<file path="config.mk">
export PLATFORM = ihp-sg13g2
export DESIGN_NAME = bus_xfer_ctrl
export DESIGN_NICKNAME = d
export VERILOG_FILES = /design/src/rtl/bus_xfer_pkg.sv /design/src/rtl/strobe_dec.sv /design/src/rtl/bus_xfer_ctrl.sv
export SDC_FILE = /design/constraint.sdc
export NUM_CORES = 1
export LEC_CHECK = 0
export BUFFER_PORTS_ARGS = -buffer_cell sg13g2_buf_4
export CAP_MARGIN = 20
export CORE_MARGIN = 20
export CORE_UTILIZATION = 40
export CTS_CLUSTER_DIAMETER = 50
export DETAILED_ROUTE_END_ITERATION = 16
export REMOVE_ABC_BUFFERS = 1
export SETUP_SLACK_MARGIN = 0.15
export SLEW_MARGIN = 20
export SYNTH_ARGS = -nofsm -noshare
export SYNTH_HDL_FRONTEND = slang
export SYNTH_SLANG_ARGS = --single-unit
</file>
<file path="constraint.sdc">
create_clock -name i_clk -period 1.1 [get_ports i_clk]
set_input_delay 0.11 -clock i_clk [delete_from_list [all_inputs] [get_ports i_clk]]
set_output_delay 0.11 -clock i_clk [all_outputs]
set_load 0.02 [all_outputs]
</file>
<file path="src/rtl/bus_xfer_pkg.sv">
// Shared definitions for the bus-transfer initiator: FSM encoding, settle
// counter width and an index-width helper used by the top and the decoder.
package bus_xfer_pkg;

    typedef enum logic [1:0] {
        ST_IDLE  = 2'd0,
        ST_DRIVE = 2'd1,
        ST_WRITE = 2'd2,
        ST_HOLD  = 2'd3
    } xfer_state_e;

    localparam int SETTLE_CNT_W = 4;

    // Index width for n selectable items; a single item still needs one bit.
    function automatic int idx_width(input int n);
        return (n > 1) ? $clog2(n) : 1;
    endfunction

endpackage

</file>
<file path="src/rtl/strobe_dec.sv">
// Index-to-strobe decoder: drives the selected bit low when enabled,
// otherwise leaves every strobe high.
module strobe_dec
    import bus_xfer_pkg::*;
#(
    parameter int WIDTH = 4,
    parameter int IDX_W = idx_width(WIDTH)
) (
    input  logic [IDX_W-1:0] i_idx,
    input  logic             i_en,
    output logic [WIDTH-1:0] o_strobe_n
);

    always_comb begin
        o_strobe_n = '1;
        for (int i = 0; i < WIDTH; i++) begin
            if (i_en && (i_idx == IDX_W'(i))) begin
                o_strobe_n[i] = 1'b0;
            end
        end
    end

endmodule

</file>
<file path="src/rtl/bus_xfer_ctrl.sv">
// Bus-transfer initiator: sequences source drive/settle, a one-cycle destination
// write and a one-cycle hold so each move has a single driver and a single capture.
module bus_xfer_ctrl
    import bus_xfer_pkg::*;
#(
    parameter int N_SRC         = 4,
    parameter int N_DST         = 4,
    parameter int SETTLE_CYCLES = 1,
    localparam int SRC_W        = idx_width(N_SRC),
    localparam int DST_W        = idx_width(N_DST)
) (
    input  logic             i_clk,
    input  logic             i_nReset,
    input  logic             i_reqValid,
    output logic             o_reqReady,
    input  logic [SRC_W-1:0] i_reqSrc,
    input  logic [DST_W-1:0] i_reqDst,
    input  logic             i_abort,
    output logic [N_SRC-1:0] o_srcNOE,
    output logic [N_DST-1:0] o_dstNWE,
    output logic             o_busy,
    output logic             o_done,
    output logic             o_err
);

    xfer_state_e             state_q, state_d;
    logic [SETTLE_CNT_W-1:0] cnt_q, cnt_d;
    logic [SRC_W-1:0]        src_q, src_d;
    logic [DST_W-1:0]        dst_q, dst_d;
    logic [N_SRC-1:0]        noe_q, noe_d;
    logic [N_DST-1:0]        nwe_q, nwe_d;
    logic                    done_q, done_d;
    logic                    err_q, err_d;
    logic                    ready_q, ready_d;
    logic                    busy_q, busy_d;
    logic                    src_en, dst_en;
    logic                    req_bad;

    assign req_bad = ({1'b0, i_reqSrc} >= (SRC_W + 1)'(N_SRC)) ||
                     ({1'b0, i_reqDst} >= (DST_W + 1)'(N_DST));

    always_comb begin
        state_d = state_q;
        cnt_d   = cnt_q;
        src_d   = src_q;
        dst_d   = dst_q;
        done_d  = 1'b0;
        err_d   = 1'b0;
        case (state_q)
            ST_IDLE: begin
                if (i_reqValid && ready_q) begin
                    if (req_bad) begin
                        err_d = 1'b1;
                    end else begin
                        state_d = ST_DRIVE;
                        src_d   = i_reqSrc;
                        dst_d   = i_reqDst;
                        cnt_d   = SETTLE_CNT_W'(SETTLE_CYCLES - 1);
                    end
                end
            end
            ST_DRIVE: begin
                if (i_abort) begin
                    state_d = ST_IDLE;
                end else if (cnt_q == '0) begin
                    state_d = ST_WRITE;
                end else begin
                    cnt_d = cnt_q - 1'b1;
                end
            end
            ST_WRITE: begin
                state_d = ST_HOLD;
                done_d  = 1'b1;
            end
            default: begin
                state_d = ST_IDLE;
            end
        endcase
        // Strobes are decoded from the next state so they are registered with it.
        src_en  = (state_d != ST_IDLE);
        dst_en  = (state_d == ST_WRITE);
        ready_d = (state_d == ST_IDLE);
        busy_d  = (state_d != ST_IDLE);
    end

    strobe_dec #(.WIDTH(N_SRC), .IDX_W(SRC_W)) u_src_dec (
        .i_idx      (src_d),
        .i_en       (src_en),
        .o_strobe_n (noe_d)
    );

    strobe_dec #(.WIDTH(N_DST), .IDX_W(DST_W)) u_dst_dec (
        .i_idx      (dst_d),
        .i_en       (dst_en),
        .o_strobe_n (nwe_d)
    );

    always_ff @(posedge i_clk) begin
        if (!i_nReset) begin
            state_q <= ST_IDLE;
            cnt_q   <= '0;
            src_q   <= '0;
            dst_q   <= '0;
            noe_q   <= '1;
            nwe_q   <= '1;
            done_q  <= 1'b0;
            err_q   <= 1'b0;
            ready_q <= 1'b1;
            busy_q  <= 1'b0;
        end else begin
            state_q <= state_d;
            cnt_q   <= cnt_d;
            src_q   <= src_d;
            dst_q   <= dst_d;
            noe_q   <= noe_d;
            nwe_q   <= nwe_d;
            done_q  <= done_d;
            err_q   <= err_d;
            ready_q <= ready_d;
            busy_q  <= busy_d;
        end
    end

    assign o_srcNOE   = noe_q;
    assign o_dstNWE   = nwe_q;
    assign o_done     = done_q;
    assign o_err      = err_q;
    assign o_reqReady = ready_q;
    assign o_busy     = busy_q;

endmodule
</file>
== Word level (Yosys, flattened, before mapping) ==
Index checks and enable logic that the tools add are counted.

* Flip-flop bits (word level): 21
* Output and inout bits: 12

* $add $sub $neg: 1
* Equal/unequal tests: 12
* Mux-type cells: 21
* Reduce and logical (&&, ||, !) cells: 17

{| class="wikitable"
|+ Operators by type and width
! kind !! count
|-
| 2-bit 2-to-1 mux || 7
|-
| 2-bit == test (second input constant) || 6
|-
| 4-bit 2-to-1 mux || 3
|-
| 1-bit logical AND || 9
|-
| 1-bit 2-to-1 mux || 9
|-
| 2-bit zero test || 4
|-
| 4-bit one-hot mux with 2 select lines || 1
|-
| 2-bit by 1-bit == test with 1-bit output (second input constant) || 3
|-
| 2-bit inequality test (second input constant) || 3
|-
| 2-bit one-hot mux with 3 select lines || 1
|-
| 4-bit zero test || 1
|-
| 4-bit AND reduction || 1
|-
| 2-bit nonzero test || 2
|-
| 4-bit by 1-bit subtractor with 4-bit output (second input constant) || 1
|}

== Depth between registers and ports, before layout ==
* Word-level depth: 7
* Gate-level depth with buffers: 5

== Modules after synthesis ==
From an unflattened synthesis, not the netlist that was laid out.

* Cells, all modules: 92
* Area, all modules: 1712.7 µm²

{| class="wikitable"
|+ Modules (own cells, without submodules)
! module !! instances !! cells each !! area each (µm²) !! seq. area each (µm²)
|-
| bus_xfer_ctrl || 1 || 82 || 1611.1 || 1028.8
|-
| strobe_dec || 2 || 5 || 50.8 || 0.0
|}

== Worst setup path after synthesis ==
Ideal clock, no wire load.

* Path kind: register -> register
* Start point: register ready_q, in the netlist o_reqReady
* End point: register nwe_q[0], in the netlist o_dstNWE[0]
* Library setup time: 0.128 ns
* Arrival: 0.988 ns
* Required time: 0.972 ns
* Path slack: -0.016 ns
* Stages on the path, launching flop included: 5
* Period minus slack after synthesis: 1.116 ns
* Cells stage by stage: dfrbpq_1 -> nand3b_1 -> nor2_2 -> mux2_2 -> or4_2

* Longest elaborated chain between the ends: 6
* Elaborated cells on any way between the ends: 9

{| class="wikitable"
|+ RTL lines
! element !! RTL line !! source
|-
| start, declared || bus_xfer_ctrl.sv:34 || <nowiki>logic ready_q, ready_d;</nowiki>
|-
| start signal, assigned || bus_xfer_ctrl.sv:119 || <nowiki>ready_q <= ready_d;</nowiki>
|-
| 1-bit logical AND * || bus_xfer_ctrl.sv:51 || <nowiki>if (i_reqValid && ready_q) begin</nowiki>
|-
| 2-bit 2-to-1 mux || bus_xfer_ctrl.sv:51 ||
|-
| 2-bit one-hot mux with 3 select lines or 2-bit 2-to-1 mux (tied branches) || bus_xfer_ctrl.sv:49 || <nowiki>case (state_q)</nowiki>
|-
| 2-bit == test or 2-bit zero test (tied branches) || bus_xfer_ctrl.sv:81, strobe_dec.sv:17 ||
|-
| 1-bit logical AND * || strobe_dec.sv:17 || <nowiki>if (i_en && (i_idx == IDX_W'(i))) begin</nowiki>
|-
| 1-bit 2-to-1 mux * || strobe_dec.sv:17 ||
|-
| end signal, assigned || bus_xfer_ctrl.sv:116 || <nowiki>nwe_q <= nwe_d;</nowiki>
|-
| end, declared || bus_xfer_ctrl.sv:31 || <nowiki>logic [N_DST-1:0] nwe_q, nwe_d;</nowiki>
|}

Every way passes the cells marked *; elsewhere a longest branch is shown, timed or not.
A chain may end at the register's enable or synchronous reset.

== Worst setup path after layout ==
* Start point: register state_q[0]
* End point: register nwe_q[0], in the netlist o_dstNWE[0]

* Longest elaborated chain between the ends: 6
* Elaborated cells on any way between the ends: 12

{| class="wikitable"
|+ RTL lines
! element !! RTL line !! source
|-
| start, declared || bus_xfer_ctrl.sv:26 || <nowiki>xfer_state_e state_q, state_d;</nowiki>
|-
| start signal, assigned || bus_xfer_ctrl.sv:111 || <nowiki>state_q <= state_d;</nowiki>
|-
| 2-bit 2-to-1 mux || bus_xfer_ctrl.sv:65 || <nowiki>end else if (cnt_q == '0) begin</nowiki>
|-
| 2-bit 2-to-1 mux || bus_xfer_ctrl.sv:63 || <nowiki>if (i_abort) begin</nowiki>
|-
| 2-bit one-hot mux with 3 select lines || bus_xfer_ctrl.sv:49 ||
|-
| 2-bit == test || bus_xfer_ctrl.sv:81 || <nowiki>dst_en = (state_d == ST_WRITE);</nowiki>
|-
| 1-bit logical AND * || strobe_dec.sv:17 ||
|-
| 1-bit 2-to-1 mux * || strobe_dec.sv:17 ||
|}

Marked as above.

==> reports/results.ini <==
[outcome]
outcome = finished clean

[critical_path]
cp.arrival_ns = 1.10
required_ns = 1.17
critical_path_class = register to register
cp_max_fo = 3
cpPeakStageDelay_ns = 0.24
crit_path_cell_trace = nand3b_1, nor2_2, mux2_2, or4_2
slowest_stage = or4_2
critPathCaptureType = register
start_kind = register

[clock_tree]
cts.root.buffer_cell = buf_2
cts_tree = built
clk_latency_ns = 0.20
htreeDepth = 2
holdBufCountCts = 0
numCtsBuffers = 5
clkSlewWorstSetupHoldPaths_ns = 0.07
clock-sinks = 21
clk_path_buf_depth = 2

[final_layout]
antenna_cells = 0
design_area_um2 = 2300
drive_above_1_share_pct = 26.5
layout-area-overhead-vs-synth_pct = 33.4
fin_util_pct = 58.2
nets = 158

[global_route]
grt_pass1_vias = 857
track_usage_pct = 4.48
antenna_found_initial = 0
grt_start_max_net_pins = 9
grt-ovfl-total = 0
grt_first_pass_wirelength_mm = 5.19

[route]
ant_nets = 0
vias = 780
routed_wl_mm = 3.07
via_per_inst = 5.17
drt-pass1-iter-count = 4
drc = 0
wire_per_inst_um = 20.3
drt_iter0_drc = 45

[yosys]
synth_cells = 97
ys_ff_latch = 21
syn_area_um2 = 1720
avgSynthCellArea_um2 = 17.8
yosysWarnings = 1
yosysUniqueCellTypes = 25
ys_seq_area_share_pct = 59.7

[floorplan]
core_um2 = 3950
fp.dieW_um = 106
tapCellCount = 0
fp.dieArea_um2 = 11200
initial_utilization_pct = 43.6
fp.dieH_um = 106
row_count = 16
ios = 20

[placement]
dpl_cell_area_um2 = 2140
gp_congestion = 0.484
io_buffers = 18
dp_hpwl_mm = 2.28

[timing]
holdWs_ns = 0.0715
min_period_ns = 1.03
rsz0062_at_grt = yes
drv_fanout = 0
drv_slew = 0
finClkSkew_ns = 0.00640
max_freq_mhz = 974
finalSetupViolCount = 0
tightest_slew_ns = 0.161
final-hold-violation-count = 0
slew_headroom_pct = 93.6
period_share_pct = 93.3

[power_and_ir_drop]
p_per_area_nw_per_um2 = 644
power.leakage_nw = 113
total_power_mw = 1.48
peakVddDrop_v = 0.00491

[min_path]
min_path_type = input port to register

[flow_run]
maxCapViolations = 0

## where the power goes
part,internal (mW),switching (mW)
logic,0.0784,0.0941
clock network,0.0992,0.168
registers,1.03,0.0106
total,1.21,0.273
## worst paths after layout
check             start     endpoint  slack [ns]  depth (start not counted)
max          state_q[0]  o_dstNWE[0]        0.07                          4
max reg2reg  state_q[0]  o_dstNWE[0]        0.07                          4
min reg2reg    src_q[0]     src_q[0]        0.34                          2
min            i_nReset     dst_q[1]        0.07                          2
## critical path: cells and delay by family (launching register included)
kind	cells	cell delay (ns)
muxes	1	0.21
DFF	1	0.20
and+or+nand+nor	3	0.49
## stage by stage
step / worst slack (ns) / cells / setup TNS [ns]
3_3_place_gp: 0.0887 / 137 / 0
4_1_cts: 0.0653 / 150 / 0
2_1_floorplan: -0.0159 / 115 / -0.0159
3_5_place_dp: 0.0432 / 137 / 0
6_report: 0.0737 / 151 / 0
5_1_grt: 0.0381 / 151 / 0
## per-layer routing
layer	track usage (%)	wire length, µm	vias up
Metal1	-	-	429
Metal2	11.6	1640	339
Metal3	6.94	1350	12
Metal4	0.0446	80	0
Metal5	0	0	-
## final cells by class
cell class,instances,area [µm²]
Timing Repair Buffer,28,337
Multi-Input combinational cell,63,655
Tie cell,22,160
Clock buffer,5,45.4
Sequential cell,21,1030
Inverter,9,49.0
Clock inverter,3,16.3
Fill cell,226,1650
## timing repair
item,CTS,global route
setup buffers,5,1
resized for setup,3,8
pin swaps,3,2
setup endpoints to repair,6,19
## sequential cells by signal, summed over array words and instances, names as in the netlist, 2 cells and up
signal / cells
dst_q: 2
o_dstNWE: 4
src_q: 2
state_q: 2
cnt_q: 4
o_srcNOE: 4
## Yosys cell counts
cell      number  area [µm²]
or2_2          1        10.9
nand3b_1       3        38.1
nor2b_1        1        9.07
mux2_2         2        39.9
nor2_2         1        10.9
and2_1         3        27.2
nand2_1        7        50.8
nor2_1         5        36.3
nor4_1         2        21.8
o21ai_1        8        72.6
nand3_1        3        27.2
and3_1         2        25.4
a22oi_1        2        21.7
dfrbpq_1      21        1030
a21oi_1        7        63.5
or2_1          3        27.2
buf_2          1        9.07
a21oi_2        1        14.5
tiehi          1        7.26
buf_1          1        7.26
tielo          1        7.26
nand2b_1       1        9.07
inv_1          9        49.0
nor3_1        10        90.7
or4_2          1        16.3
## logic make-up after synthesis
family / synth area share, %
buffers and inverters: 3.79
AOI/OAI and AO/OA: 10.0
other: 0.843
and+or+nand+nor: 23.3
muxes: 2.32
DFF: 59.7
## cells in the final DEF, fill, tap and decap left out, types with 2 or more instances in the layout
master	instances
a21oi_1	7
and2_1	3
buf_1	8
nand2_1	7
dfrbpq_1	18
nor2_1	4
tiehi	21
mux2_2	2
or2_1	3
nor3_1	7
inv_1	12
a22oi_1	2
and3_1	2
buf_4	18
o21ai_1	8
buf_2	7
dfrbpq_2	3
nand3b_1	3
nor3_2	3
nor2_2	2
nand3_1	3
Power figures use the tool's default switching activity.
